### config.mk
export PLATFORM = asap7
export DESIGN_NAME = xdma_grant_manager_mc_flat
export DESIGN_NICKNAME = d
export VERILOG_FILES = /design/src/rtl/xdma_grant_manager_mc_if.sv /design/src/rtl/xdma_grant_manager_mc.sv /design/src/flat_wrapper.sv
export SDC_FILE = /design/constraint.sdc
export NUM_CORES = 1
export LEC_CHECK = 0
export ABC_AREA = 1
export BUFFER_PORTS_ARGS = -buffer_cell BUFx2_ASAP7_75t_R
export CELL_PAD_IN_SITES_DETAIL_PLACEMENT = 0
export CELL_PAD_IN_SITES_GLOBAL_PLACEMENT = 1
export CORE_ASPECT_RATIO = 1.75
export CORE_MARGIN = 1
export CORE_UTILIZATION = 40
export CORNER = TC
export CTS_BUF_LIST = BUFx8_ASAP7_75t_R
export DETAILED_ROUTE_END_ITERATION = 12
export GPL_TIMING_DRIVEN = 0
export PLACE_DENSITY = 0.85
export REMOVE_ABC_BUFFERS = 1
export SYNTH_ARGS = -nofsm -noshare
export SYNTH_HDL_FRONTEND = slang
export SYNTH_SLANG_ARGS = --single-unit
### constraint.sdc
# times in ps, capacitances in fF
create_clock -name clk_i -period 380 [get_ports clk_i]
set_input_delay 38 -clock clk_i [delete_from_list [all_inputs] [get_ports clk_i]]
set_output_delay 38 -clock clk_i [all_outputs]
set_load 0.5 [all_outputs]
### src/rtl/xdma_grant_manager_mc_if.sv
// Grant handshake bundle between the XDMA grant manager and the previous hop.
interface xdma_grant_manager_mc_if #(
  parameter int unsigned ChanIdWidth = 2
);
  logic                   grant_valid_o;
  logic [ChanIdWidth-1:0] grant_chan_o;
  logic                   grant_ready_i;

  modport master (output grant_valid_o, output grant_chan_o, input grant_ready_i);
  modport slave  (input grant_valid_o, input grant_chan_o, output grant_ready_i);
endinterface

### src/rtl/xdma_grant_manager_mc.sv
// Multi-channel XDMA grant manager: per-channel grant FSMs sharing one locked round-robin grant port.
// Optional stall timeout flags enabled by defining XDMA_GRANT_TIMEOUT_EN.
module xdma_grant_manager_mc #(
  parameter int unsigned NumChannels   = 4,
  parameter int unsigned GrantCntWidth = 8,
  parameter int unsigned TimeoutCycles = 1024,
  localparam int unsigned ChanIdWidth  = (NumChannels > 1) ? $clog2(NumChannels) : 1
) (
  input  logic                               clk_i,
  input  logic                               rst_ni,
  input  logic [NumChannels-1:0]             dma_type_i,
  input  logic [NumChannels-1:0]             is_first_cw_i,
  input  logic [NumChannels-1:0]             ready_to_transfer_i,
  input  logic [NumChannels*GrantCntWidth-1:0] num_grants_i,
  xdma_grant_manager_mc_if.master            gnt_if,
  output logic [NumChannels-1:0]             chan_busy_o,
  output logic [NumChannels-1:0]             timeout_o
);

  typedef enum logic [1:0] {
    IDLE        = 2'd0,
    PENDING     = 2'd1,
    WAIT_FINISH = 2'd2
  } state_e;

  state_e                   r_state [NumChannels];
  logic [GrantCntWidth-1:0] r_rem   [NumChannels];
  logic [ChanIdWidth-1:0]   r_ptr;
  logic                     r_locked;
  logic [ChanIdWidth-1:0]   r_lock_chan;

  logic [NumChannels-1:0]   w_live;
  logic [NumChannels-1:0]   w_need;
  logic [NumChannels-1:0]   w_req;
  logic [NumChannels-1:0]   w_hs_chan;
  logic [GrantCntWidth-1:0] w_num [NumChannels];
  logic                     w_rr_valid;
  logic [ChanIdWidth-1:0]   w_rr_chan;
  int unsigned              w_idx;
  logic                     w_valid;
  logic [ChanIdWidth-1:0]   w_sel;
  logic                     w_hs;

  assign w_live = ready_to_transfer_i & dma_type_i;
  assign w_need = w_live & ~is_first_cw_i;

  always_comb begin
    for (int unsigned c = 0; c < NumChannels; c++) begin
      w_num[c] = num_grants_i[c*GrantCntWidth +: GrantCntWidth];
      w_req[c] = (r_state[c] == PENDING) && w_live[c];
    end
  end

  // Round-robin search starting at r_ptr; first requester found wins.
  always_comb begin
    w_rr_valid = 1'b0;
    w_rr_chan  = '0;
    w_idx      = 0;
    for (int unsigned i = 0; i < NumChannels; i++) begin
      w_idx = (32'(r_ptr) + i) % NumChannels;
      if (!w_rr_valid && w_req[w_idx]) begin
        w_rr_valid = 1'b1;
        w_rr_chan  = w_idx[ChanIdWidth-1:0];
      end
    end
  end

  // A locked offer is held until handshake; it only drops if the locked channel stops being live.
  assign w_valid = r_locked ? w_req[r_lock_chan] : w_rr_valid;
  assign w_sel   = r_locked ? r_lock_chan : w_rr_chan;
  assign w_hs    = w_valid & gnt_if.grant_ready_i;

  assign gnt_if.grant_valid_o = w_valid;
  assign gnt_if.grant_chan_o  = w_valid ? w_sel : '0;

  always_comb begin
    for (int unsigned c = 0; c < NumChannels; c++) begin
      w_hs_chan[c] = w_hs && (32'(w_sel) == c);
      chan_busy_o[c] = (r_state[c] != IDLE);
    end
  end

  always_ff @(posedge clk_i or negedge rst_ni) begin
    if (!rst_ni) begin
      r_ptr       <= '0;
      r_locked    <= 1'b0;
      r_lock_chan <= '0;
    end else if (w_hs) begin
      r_ptr       <= (32'(w_sel) == NumChannels - 1) ? '0 : w_sel + 1'b1;
      r_locked    <= 1'b0;
    end else begin
      r_locked    <= w_valid;
      r_lock_chan <= w_sel;
    end
  end

  always_ff @(posedge clk_i or negedge rst_ni) begin
    if (!rst_ni) begin
      for (int unsigned c = 0; c < NumChannels; c++) begin
        r_state[c] <= IDLE;
        r_rem[c]   <= '0;
      end
    end else begin
      for (int unsigned c = 0; c < NumChannels; c++) begin
        case (r_state[c])
          IDLE: begin
            if (w_need[c]) begin
              r_state[c] <= PENDING;
              r_rem[c]   <= (w_num[c] == '0) ? GrantCntWidth'(1) : w_num[c];
            end
          end
          PENDING: begin
            if (!w_live[c]) begin
              r_state[c] <= IDLE;
              r_rem[c]   <= '0;
            end else if (w_hs_chan[c] && (r_rem[c] != '0)) begin
              r_rem[c] <= r_rem[c] - 1'b1;
              if (r_rem[c] == GrantCntWidth'(1)) r_state[c] <= WAIT_FINISH;
            end
          end
          WAIT_FINISH: begin
            if (!w_live[c]) r_state[c] <= IDLE;
          end
          default: r_state[c] <= IDLE;
        endcase
      end
    end
  end

`ifdef XDMA_GRANT_TIMEOUT_EN
  localparam int unsigned StallW = $clog2(TimeoutCycles);

  logic [StallW-1:0]      r_stall [NumChannels];
  logic [NumChannels-1:0] r_timeout;

  // Flag sets on the same edge the saturating counter reaches TimeoutCycles-1.
  always_ff @(posedge clk_i or negedge rst_ni) begin
    if (!rst_ni) begin
      r_timeout <= '0;
      for (int unsigned c = 0; c < NumChannels; c++) r_stall[c] <= '0;
    end else begin
      for (int unsigned c = 0; c < NumChannels; c++) begin
        if ((r_state[c] == PENDING) && w_live[c] && !w_hs_chan[c]) begin
          if (r_stall[c] != StallW'(TimeoutCycles - 1)) r_stall[c] <= r_stall[c] + 1'b1;
          if (32'(r_stall[c]) >= TimeoutCycles - 2) r_timeout[c] <= 1'b1;
        end else begin
          r_stall[c] <= '0;
        end
      end
    end
  end

  assign timeout_o = r_timeout;
`else
  assign timeout_o = '0;
`endif

endmodule
### src/flat_wrapper.sv
// flat-port wrapper written by rule: the top's interface ports become plain ports
module xdma_grant_manager_mc_flat 
#(
  parameter int unsigned NumChannels   = 4,
  parameter int unsigned GrantCntWidth = 8,
  parameter int unsigned TimeoutCycles = 1024,
  localparam int unsigned ChanIdWidth  = (NumChannels > 1) ? $clog2(NumChannels) : 1
)
  (clk_i, rst_ni, dma_type_i, is_first_cw_i, ready_to_transfer_i, num_grants_i, chan_busy_o, timeout_o, gnt_if_grant_valid_o, gnt_if_grant_chan_o, gnt_if_grant_ready_i);
  xdma_grant_manager_mc_if gnt_if_i ();
  input  logic clk_i;
  input  logic rst_ni;
  input  logic [NumChannels-1:0] dma_type_i;
  input  logic [NumChannels-1:0] is_first_cw_i;
  input  logic [NumChannels-1:0] ready_to_transfer_i;
  input  logic [NumChannels*GrantCntWidth-1:0] num_grants_i;
  output logic [NumChannels-1:0] chan_busy_o;
  output logic [NumChannels-1:0] timeout_o;
  output wire logic [$bits(gnt_if_i.grant_valid_o)-1:0] gnt_if_grant_valid_o;
  output wire logic [$bits(gnt_if_i.grant_chan_o)-1:0] gnt_if_grant_chan_o;
  input wire logic [$bits(gnt_if_i.grant_ready_i)-1:0] gnt_if_grant_ready_i;
  assign gnt_if_grant_valid_o = gnt_if_i.grant_valid_o;
  assign gnt_if_grant_chan_o = gnt_if_i.grant_chan_o;
  assign gnt_if_i.grant_ready_i = gnt_if_grant_ready_i;
  xdma_grant_manager_mc #(.NumChannels(NumChannels), .GrantCntWidth(GrantCntWidth), .TimeoutCycles(TimeoutCycles)) u_core (.clk_i(clk_i), .rst_ni(rst_ni), .dma_type_i(dma_type_i), .is_first_cw_i(is_first_cw_i), .ready_to_transfer_i(ready_to_transfer_i), .num_grants_i(num_grants_i), .gnt_if(gnt_if_i), .chan_busy_o(chan_busy_o), .timeout_o(timeout_o));
endmodule
[After elaboration in Yosys (flattened, before gate mapping)]
Cells that the tools add are included.
Storage, ports and cells
  bits in registers: 45
  input port bits: 47
  output and inout bits: 11
Operators by class
  add/sub/neg operators: 8
  order comparisons: 5
  equality and inequality tests: 31
  muxes and demuxes: 67
  bitwise gates (word level): 4
  reduce and logical (&&, ||, !) cells: 47
Operator list (number)
  8-bit two-way mux: 16
  8-bit one-hot mux with 2 select lines: 4
  2-bit two-way mux: 27
  8-bit by 1-bit == test with 1-bit output (second input constant): 4
  8-bit zero test: 4
  8-bit nonzero test: 4
  8-bit by 1-bit subtractor with 8-bit output (second input constant): 4
  3-bit inequality test (second input constant): 8
  2-bit one-hot mux with 3 select lines: 4
  4-bit AND reduction: 4
  2-bit nonzero test: 8
  1-bit logical AND: 15
  2-bit by 3-bit less-than comparator with 1-bit output (second input constant): 5
  2-bit == test (second input constant): 6
  3-bit AND reduction: 4
  1-bit two-way mux: 11
  1-bit binary-select mux with 2-bit select: 5
  2-bit by 1-bit == test with 1-bit output (second input constant): 5
  2-bit zero test: 5
  4-bit bitwise AND: 2
  2-bit by 1-bit inequality test with 1-bit output (second input constant): 4
  2-bit inequality test (second input constant): 4
  2-bit by 1-bit adder with 2-bit output (second input constant): 2
  2-bit adder (second input constant): 2
  3 further kinds: 5

[Depth between registers and ports, before layout]
Gate-level depths: netlist (run 1).
  depth in word-level cells: 21
  gate-level depth with buffers: 17
  mapped depth without buffers: 15

[Least setup slack after synthesis (run 1)]
Ideal clock, no wire load.
  kind: flip-flop to flip-flop
  from: register u_core.r_state[0] (netlist bit)
  to: register u_core.r_state[0] (netlist bit)
  setup time: 22.3 ps
  data arrival time: 380.8 ps
  data required time: 357.7 ps
  setup slack: -23.1 ps
  stages on the path, launching flop included: 17
  clock period less this slack: 403.1 ps
  path through: DFFASRHQNx1 > INVx2 > NAND2x2 > OAI21x1 > AOI21x1 > NOR2x2 > NOR2x1 > AOI21x1 > INVx1 > OAI21x1 > INVx2 > NAND2x1 > AOI21x1 > BUFx6f > NAND2x2 > NAND2x1 > NAND2x1
On the way
  longest elaborated chain between the ends: 20
  elaborated cells on any way between the ends: 40
Ends and longest elaborated chain
  start: declaration: RTL line xdma_grant_manager_mc.sv:26  | state_e r_state [NumChannels];
  start signal: indexed assignment: RTL line xdma_grant_manager_mc.sv:100  | r_state[c] <= IDLE;
  start signal: indexed assignment: RTL line xdma_grant_manager_mc.sv:108  | r_state[c] <= PENDING;
  start signal: indexed assignment: RTL line xdma_grant_manager_mc.sv:114  | r_state[c] <= IDLE;
  2-bit by 1-bit == test with 1-bit output: RTL line xdma_grant_manager_mc.sv:50, xdma_grant_manager_mc.sv:105
  1-bit logical AND: RTL line xdma_grant_manager_mc.sv:50  | w_req[c] = (r_state[c] == PENDING) && w_live[c];
  1-bit binary-select mux with 2-bit select: RTL line xdma_grant_manager_mc.sv:61  | if (!w_rr_valid && w_req[w_idx]) begin
  1-bit two-way mux (not written as such): RTL line xdma_grant_manager_mc.sv:61
  1-bit two-way mux: RTL line xdma_grant_manager_mc.sv:61
  1-bit zero test: RTL line xdma_grant_manager_mc.sv:61
  1-bit logical AND: RTL line xdma_grant_manager_mc.sv:61
  1-bit two-way mux: RTL line xdma_grant_manager_mc.sv:61
  [... 4 more ...]
  1-bit logical AND: RTL line xdma_grant_manager_mc.sv:61
  2-bit two-way mux or 1-bit two-way mux (tied branches): RTL line xdma_grant_manager_mc.sv:61
  2-bit two-way mux or 1-bit two-way mux (tied branches): RTL line xdma_grant_manager_mc.sv:70, xdma_grant_manager_mc.sv:69
  2-bit == test or 1-bit bitwise AND (tied branches): RTL line xdma_grant_manager_mc.sv:78, xdma_grant_manager_mc.sv:71
  1-bit logical AND: RTL line xdma_grant_manager_mc.sv:78  | w_hs_chan[c] = w_hs && (32'(w_sel) == c);
  1-bit logical AND: RTL line xdma_grant_manager_mc.sv:116  | end else if (w_hs_chan[c] && (r_rem[c] != '0)) begin
  3-bit inequality test (no source line)
  4-bit AND reduction (no source line)
Several ways; a longest one is shown, not always the timed one. The select of a mux whose other input is x is not followed.
A chain may end at the register's enable or synchronous reset.

[Final worst setup path (run 1)]
  from: register u_core.r_ptr[0]
  to: register u_core.r_rem[20] (netlist bit)
On the way
  longest elaborated chain between the ends: 18
  elaborated cells on any way between the ends: 33
Ends and longest elaborated chain
  start: declaration: RTL line xdma_grant_manager_mc.sv:28  | logic [ChanIdWidth-1:0] r_ptr;
  start signal: assignment: RTL line xdma_grant_manager_mc.sv:89  | r_ptr <= (32'(w_sel) == NumChannels - 1) ? '0 : w_sel + 1'b1;
  branches (longest 14 deep; another with 2-bit by 1-bit adder with 2-bit output)
  1-bit logical AND (*): RTL line xdma_grant_manager_mc.sv:78
  1-bit logical AND (*): RTL line xdma_grant_manager_mc.sv:116
  3-bit inequality test (no source line) (*)
  3-bit AND reduction (no source line) (*)
  end signal: indexed assignment: RTL line xdma_grant_manager_mc.sv:109  | r_rem[c] <= (w_num[c] == '0) ? GrantCntWidth'(1) : w_num[c];
  end signal: indexed assignment: RTL line xdma_grant_manager_mc.sv:117  | r_rem[c] <= r_rem[c] - 1'b1;
  end: declaration: RTL line xdma_grant_manager_mc.sv:27  | logic [GrantCntWidth-1:0] r_rem [NumChannels];
Mark *: on every way between the ends. The select of a mux whose other input is x is not followed.

==> reports/results.txt, run 1 <==
gr usage total: 8.020%
critical-path cell list: INVx3 > OAI21x1 > BUFx3 > AOI22x1 > NOR2x1 > AOI21x1 > INVx1 > OAI21x1 > BUFx3 > NAND2x1 > AOI21x1 > BUFx6f > NAND3x1 > NAND2x1
Yosys warnings: 1
worst-skew pair later-pin latency: 50 ps
fin crit share: 107.8%
critical path class: flip-flop to flip-flop
Pwr Density: 20500 nW/um^2
Worst setup EP type: flip-flop
top-area cell type share of the netlist area: 27.91%
vias per cell: 6.306
Seq/Total Area, Yosys: 27.91%
failing checks: negative setup slack
I/O Pins: 58
total die area: 208.2 sq um
Worst path slowest cell: DFFASRHQNx1
Slew headroom: 32.39%
Die Y: 18.35 um
TritonCTS clock tree: done
average size of a mapped cell: 0.1292 sq um
final count of hold timing violations: 0
M4 WL post-DR: 77 um
Worst path top cell family by delay: buffers and inverters
FMAX: 2440 MHz
Crit path arrival time: 441 ps
vias in the first global route: 4744
antenna fix cells: 0
slowest stage delay, CP: 79 ps
Worst Path Required: 411 ps
Post-Layout Cell Count: 749
drc violations: 0
synthesized instance count: 473
synthesized cell area: 61.12 sq um
gpl congestion: 0.5470
placed insts: 675
RSZ-0062 raised after global routing: yes
starting density of the core: 40.62%
Worst-path clk slew: 19 ps
final setup fails: 41
Clock Sinks: 45
top cells by count, synth: INVx1 (54), NAND2x1 (54), DFFASRHQNx1 (45)
Area growth, synth to finish: 27.58%
H-tree depth: 2
Worst Skew: 3.113 ps
Final #Nets: 675
M3 wire length: 808 um
Pwr Total: 1.599 mW
maxcap violations: 0
worst-margin pin slew: 216.4 ps
synth top area cells: DFFASRHQNx1 (28%), NAND3x1 (8.7%), NAND2x1 (7.7%)
gr ovfl total: 0
Layout fillers: 819
largest net degree at the start of global routing: 46
share of flip-flops with an asynchronous set or reset: 100.0%
initial DRC count: 77
Post-Route WL: 1343 um
post-route setup slack: -29.77 ps
antenna viol nets, final: 0
Netlist cell types: 35
Top FF cell, synth: DFFASRHQNx1
TritonCTS Buffers: 5
DR vias: 4723
status: complete, but fails checks
Rows: 60
iteration count of the initial detailed-routing pass: 3
share of layout cells above drive strength 1: 33.70%
wl on M2: 412 um
Buf/Inv on CP: 5
Period minus WS final: 409.8 ps
Crit Path Max Fanout: 11
DPL Wire Length: 943.2 um
PortBufs: 53
DR WL/cell: 1.793 um
Leakage: 52.21 nW
synthesis-stage register bit count: 45
VDD IR max: 5.343 mV
CORE AREA: 150.5 sq um
post-synth top area cell: DFFASRHQNx1
Worst Hold Class: input port to flip-flop
die width: 11.34 um
CTS root buf: BUFx8
startpoint types: flip-flop
wire length of the first global-routing pass: 2167 um
Max Slew Vio Count: 0
Clock Path Buffers: 2
## layout make-up
type                       instances  area (sq um)  area share, %
multi-input combinational        346         40.93          52.49
inverter                          63         2.960          3.796
tap                              120         3.499          4.488
timing repair buffer             118         10.38          13.31
sequential                        45         17.06          21.88
clock buffer                       5        0.8748          1.122
tie                               49         2.143          2.749
clock inverter                     3        0.1312         0.1683
## final timing paths
| kind | start | end | slack, ps | cells after the start |
|---|---|---|---|---|
| worst max-delay path | u_core.r_ptr[0] | u_core.r_rem[20] | -30 | 14 |
| worst min-delay path | gnt_if_grant_ready_i | u_core.r_locked | 14 | 3 |
| worst max register to register | u_core.r_ptr[0] | u_core.r_rem[20] | -30 | 14 |
| worst min register to register | u_core.r_rem[7] | u_core.r_rem[7] | 61 | 1 |
| max in group asynchronous | rst_ni | u_core.r_ptr[1] | 309 | 1 |
| min in group asynchronous | rst_ni | u_core.r_rem[16] | 22 | 1 |
## cells in the final DEF (no fill, tap or decap), drive strengths merged, types with 14 or more instances in the layout
cell type	count
AOI21	36
DFFASRHQN	45
NOR2	43
NAND2	62
AND2	15
TIEHI	45
BUF	123
XOR2	15
NAND3	33
AO22	28
AO21	14
OAI21	40
INV	66
## layer usage
| metal | GRT usage [%] | vias up | part of all wire [%] |
|---|---|---|---|
| M7 | 0 | - | 0 |
| M6 | 0 | 0 | 0 |
| M5 | 2.479 | 0 | 3.3 |
| M4 | 1.311 | 41 | 5.7 |
| M3 | 19.75 | 205 | 60 |
| M2 | 14.61 | 2634 | 31 |
| M1 | - | 1843 | - |
## tightest hold or removal path: cells and delay by family
family	cells	cell delay (ps)
buf+inv	2	31
simple gates	1	10
## registers in the layout (all words and copies together) (netlist names)
register / cells
u_core.r_lock_chan: 2
u_core.r_rem: 32
u_core.r_state: 8
u_core.r_ptr: 2
u_core.r_locked: 1
## metrics by stage
stage / worst slack (ps) / TNS, ps / hold slack [ps] / utilization, % / instance area [sq um]
2_1_floorplan: -127.3 / -4212 / 16.84 / - / 61.47
6_report: -29.77 / -854.1 / 14.14 / 51.82 / 77.97
5_1_grt: -42.42 / -1384 / 15.26 / 51.82 / 77.97
3_5_place_dp: -193.0 / -7178 / 54.22 / 45.75 / 68.83
4_1_cts: -20.37 / -517.4 / 14.92 / 50.98 / 76.71
3_3_place_gp: -185.1 / -6993 / 54.95 / 45.75 / 68.83
## repair_timing
| action | CTS | global route |
|---|---|---|
| hold buffers | 1 | 0 |
| gates cloned | 3 | 0 |
| setup endpoints to repair | 47 | 41 |
| setup buffers | 57 | 5 |
| pin swaps | 36 | 11 |
| resized for setup | 25 | 9 |
| hold endpoints to repair | 1 | 0 |
## logic make-up (layout without fill, tap and decap cells)
| group | count (synthesis) | after routing | synth area share (%) |
|---|---|---|---|
| DFF | 45 | 45 | 27.91 |
| and+or+nand+nor | 185 | 186 | 31.80 |
| buffers and inverters | 81 | 189 | 7.586 |
| xor gates and xnor gates | 24 | 24 | 6.298 |
| other | 2 | 49 | 0.1431 |
| AOI/OAI and AO/OA | 136 | 136 | 26.26 |
## where the power goes
group / leakage (nW) / internal [mW] / switching (mW)
logic: 43.4 / 0.562 / 0.634
registers: 7.54 / 0.226 / 0.0804
clock network: 1.27 / 0.0465 / 0.0492
Power figures use the tool's default switching activity.
==> run 2: changes to the inputs <==
Settings changed: CORE_ASPECT_RATIO 1.75 to 1.2.
==> reports/results.txt, run 2 (same netlist as run 1, synthesis figures left out) <==
Crit path arrival time: 435 ps
antenna viol nets, final: 0
Worst-path clk slew: 19 ps
most flop-heavy register: u_core.r_rem
VDD IR max: 10.09 mV
H-tree depth: 2
TritonCTS clock tree: done
final count of hold timing violations: 0
Worst Path Required: 412 ps
I/O Pins: 58
Final Cell Area: 77.55 sq um
Buf/Inv on CP: 4
Worst Skew: 2.853 ps
gr ovfl total: 0
largest net degree at the start of global routing: 46
M3 wire length: 689 um
CP dominant cell by count: AOI21x1
PortBufs: 53
DR WL/cell: 1.765 um
DPL Wire Length: 898.2 um
DR vias: 4671
Post-Route WL: 1274 um
Slew headroom: 34.84%
sequential cell area: 17.06 sq um
status: complete, but fails checks
Pwr Density: 20380 nW/um^2
worst-skew pair later-pin latency: 50 ps
Period minus WS final: 402.8 ps
Worst path slowest cell: DFFASRHQNx1
slowest stage delay, CP: 80 ps
Clock Path Buffers: 2
post-route setup slack: -22.81 ps
critical path class: flip-flop to flip-flop
Worst Hold Class: input port to flip-flop
most frequent cells in the layout: INVx1 (52), BUFx2 (52), NAND2x1 (49), BUFx3 (49)
Crit Path Max Fanout: 8
Placed Area: 68.19 sq um
initial DRC count: 91
Largest register FFs: 32
total die area: 206.4 sq um
share of layout cells above drive strength 1: 34.78%
CTS root buf: BUFx8
failing checks: negative setup slack
starting density of the core: 41.13%
fin crit share: 106.0%
maxcap violations: 0
Max Slew Vio Count: 0
gpl congestion: 0.5658
final setup fails: 40
wl on M2: 454 um
Rows: 49
Setup WS pre-CTS: -195.7 ps
worst-margin pin slew: 208.5 ps
gr usage total: 7.471%
startpoint types: flip-flop
Area growth, synth to finish: 26.89%
WHS: 15.16 ps
Worst path top cell family by delay: compound AO/OA/AOI/OAI gates
Worst setup EP type: flip-flop
CORE AREA: 148.6 sq um
wire length of the first global-routing pass: 2034 um
critical-path cell list: XOR2x2 > INVx2 > AOI21x1 > NOR2x2 > INVx4 > NAND2x1 > OAI21x1 > OAI21x1 > INVx2 > NAND2x1 > AOI21x1 > BUFx6f > AOI21x1 > AOI21x1
TritonCTS Buffers: 5
M4 WL post-DR: 88 um
Layout fillers: 762
vias per cell: 6.470
vias in the first global route: 4423
area of the multi-input gates: 41.42 sq um
Clock Sinks: 45
die width: 13.28 um
drc violations: 0
Final #Nets: 670
Die Y: 15.54 um
antenna fix cells: 0
RSZ-0062 raised after global routing: yes
iteration count of the initial detailed-routing pass: 4
FMAX: 2483 MHz
top flop regs: u_core.r_rem (32), u_core.r_state (8)
Leakage: 52.69 nW
[run 2: area by class of cell]
| class | instances | share of cell area, % |
|---|---|---|
| timing repair buffer | 113 | 12.75 |
| tie | 49 | 2.764 |
| tap | 98 | 3.685 |
| inverter | 63 | 3.835 |
| clock buffer | 6 | 1.354 |
| multi-input combinational | 346 | 53.41 |
| clock inverter | 2 | 0.2068 |
| sequential | 45 | 22.00 |
[run 2: path summary, 6_finish.rpt]
path	from	to	slack (ps)	depth (start not counted)
worst max register to register	u_core.r_ptr[0]	u_core.r_rem[0]	-23	14
worst max-delay path	u_core.r_ptr[0]	u_core.r_rem[0]	-23	14
min in group asynchronous	rst_ni	u_core.r_rem[26]	27	1
worst min register to register	u_core.r_rem[7]	u_core.r_rem[7]	60	1
worst min-delay path	gnt_if_grant_ready_i	u_core.r_locked	15	3
max in group asynchronous	rst_ni	u_core.r_rem[5]	311	1
[run 2: routing by layer]
layer,up-vias,global-route usage (%)
M2,2597,16.06
M5,2,2.082
M4,37,1.513
M6,0,0
M3,204,16.44
M7,-,0
M1,1831,-
[run 2: power breakdown]
group	leakage, nW	switching [mW]	internal (mW)	total (mW)
Combinational	43.5	0.628	0.539	1.17
Sequential	7.54	0.0798	0.226	0.306
Clock	1.61	0.0517	0.0561	0.108
[run 2: worst min-delay path, cell delays in order]
cell    delay, ps
BUFx2          13
BUFx2          18
NOR2x1         10
[run 2: metrics by stage]
stage	total power, mW	instances	TNS, ps	util (%)
after floorplan	1.109	502	-4212	-
after global placement	1.216	653	-7128	45.89
after detailed placement	1.228	653	-7419	45.89
after CTS	1.520	713	-465.8	50.72
after global routing	1.645	722	-1246	52.19
final	1.581	722	-673.1	52.19
[run 2: what timing repair did]
| item | CTS | global route |
|---|---|---|
| setup endpoints to repair | 47 | 42 |
| resized for setup | 24 | 16 |
| setup buffers | 51 | 8 |
| hold buffers | 1 | 0 |
| endpoints found under the hold margin | 1 | 0 |
| gates cloned | 0 | 1 |
| pin swaps | 25 | 23 |
==> run 3: changes to the inputs <==
Settings changed: HOLD_SLACK_MARGIN from default to 12.0, PLACE_DENSITY 0.85 to 0.84.
==> reports/results.txt, run 3 (same netlist as run 1, synthesis figures left out) <==
status: complete, but fails checks
failing checks: negative setup slack
CORE AREA: 148.6 sq um
share of layout cells above drive strength 1: 35.47%
final setup fails: 41
DPL Wire Length: 917.2 um
TritonCTS Buffers: 5
fin crit share: 108.9%
Setup WS pre-CTS: -196.5 ps
sequential share of power: 18.9%
Period minus WS final: 414.0 ps
gr ovfl total: 0
FMAX: 2415 MHz
critical-path cell list: XOR2x2 > BUFx3 > AOI21x1 > NOR2x2 > NOR2x1 > AOI21x1 > INVx1 > OAI21x1 > BUFx3 > NAND2x2 > AOI21x1 > BUFx6f > NAND3x1 > NAND2x1
VDD IR max: 7.289 mV
Leakage: 54.19 nW
gr usage total: 7.893%
Sw Ratio: 47.30%
slowest stage delay, CP: 82 ps
Placed Area: 68.19 sq um
H-tree depth: 2
Worst Path Required: 412 ps
Int Power: 860.1 uW
post-route setup TNS: -1030 ps
antenna fix cells: 0
wire length of the first global-routing pass: 2145 um
Die Y: 15.54 um
placed insts: 653
CTS root buf: BUFx8
initial DRC count: 45
post-layout util: 52.87%
Combinational Power Share: 74.6%
worst-margin pin slew: 209.9 ps
vias per cell: 6.526
Rows: 49
PortBufs: 53
DR vias: 4816
Psw: 772.0 uW
Post-Layout Cell Count: 738
Worst Hold Class: input port to flip-flop
Max Slew Vio Count: 0
most flop-heavy register: u_core.r_rem
antenna viol nets, final: 0
die width: 13.28 um
Pwr Density: 20770 nW/um^2
I/O Pins: 58
vias in the first global route: 4678
Area growth, synth to finish: 28.56%
starting density of the core: 41.13%
Crit path arrival time: 446 ps
largest net degree at the start of global routing: 46
commonest non-fill, non-tap cell in the layout: BUFx3
final count of hold timing violations: 0
top flop regs: u_core.r_rem (32), u_core.r_state (8)
CP dominant cell by count: AOI21x1
Clock Sinks: 45
TritonCTS clock tree: done
Final #Nets: 686
total die area: 206.4 sq um
Worst-path clk slew: 17 ps
maxcap violations: 0
Largest register FFs: 32
startpoint types: flip-flop
Final Cell Area: 78.57 sq um
Worst path top cell family by delay: buffers and inverters
gpl congestion: 0.5660
Worst Skew: 2.952 ps
post-route setup slack: -34.01 ps
worst-skew pair later-pin latency: 50 ps
DR WL/cell: 1.810 um
clock share of power: 6.4%
Slew headroom: 34.41%
Clock Path Buffers: 2
most frequent cells in the layout: BUFx3 (65), INVx1 (54), BUFx2 (52)
Crit Path Max Fanout: 6
Post-Route WL: 1336 um
RSZ-0062 raised after global routing: yes
Worst setup EP type: flip-flop
drc violations: 0
Worst path slowest cell: DFFASRHQNx1
iteration count of the initial detailed-routing pass: 3
critical path class: flip-flop to flip-flop
Buf/Inv on CP: 4
[run 3: cell count changes in the layout (fill, tap and decap cells not counted), sizes merged]
cell / previous run / this run
BUF: 119 / 135
[run 3: power groups by stage]
stage	Combinational, mW	Sequential (mW)	Clock [mW]
floorplan	0.794	0.316	0
global placement	0.889	0.328	0
detailed placement	0.899	0.330	0
CTS	1.13	0.309	0.107
global route	1.27	0.315	0.111
finish	1.22	0.309	0.105
[run 3: per-stage QoR]
stage | total power, mW | hold slack (ps)
finish | 1.632 | 15.47
floorplan | 1.109 | 16.84
CTS | 1.547 | 14.12
detailed placement | 1.229 | 53.98
global route | 1.694 | 13.48
global placement | 1.216 | 53.76
[run 3: worst paths after layout]
| path | start | end | slack [ps] | depth (start not counted) |
|---|---|---|---|---|
| min | gnt_if_grant_ready_i | u_core.r_locked | 15 | 3 |
| max in group asynchronous | rst_ni | u_core.r_rem[4] | 312 | 1 |
| min in group asynchronous | rst_ni | u_core.r_rem[19] | 26 | 1 |
| max | u_core.r_ptr[0] | u_core.r_rem[21] | -34 | 14 |
| max reg2reg | u_core.r_ptr[0] | u_core.r_rem[21] | -34 | 14 |
| min reg2reg | u_core.r_rem[7] | u_core.r_rem[7] | 60 | 1 |
[run 3: worst reg2reg max path, delay by kind of cell (launching register included)]
| kind | cells | stage delay [ps] |
|---|---|---|
| buffers and inverters | 4 | 97 |
| AOI/OAI and AO/OA | 4 | 87 |
| DFF | 1 | 82 |
| and+or+nand+nor | 5 | 80 |
| xor gates and xnor gates | 1 | 52 |
[run 3: repair_timing]
item / 4_1_cts / 5_1_grt
pin swaps: 32 / 31
setup buffers: 64 / 10
gates resized for setup: 23 / 13
hold endpoints to repair: 1 / 0
hold buffers: 1 / 0
gates cloned: 2 / 1
endpoints found under the setup margin: 47 / 42
[run 3: routing by layer]
metal / vias up / wire length (um) / track usage, %
M7: - / 0 / 0
M2: 2723 / 477 / 16.60
M6: 0 / 0 / 0
M4: 33 / 92 / 1.819
M1: 1864 / - / -
M3: 196 / 724 / 17.49
M5: 0 / 41 / 2.200
[run 3: cell type report]
type | count | area, sq um
Sequential cell | 45 | 17.06
Fill cell | 790 | 70.03
Tap cell | 98 | 2.858
Clock buffer | 6 | 1.050
Tie cell | 49 | 2.143
Timing Repair Buffer | 129 | 11.20
Clock inverter | 2 | 0.1166
Inverter | 63 | 2.960
Multi-Input combinational cell | 346 | 41.19
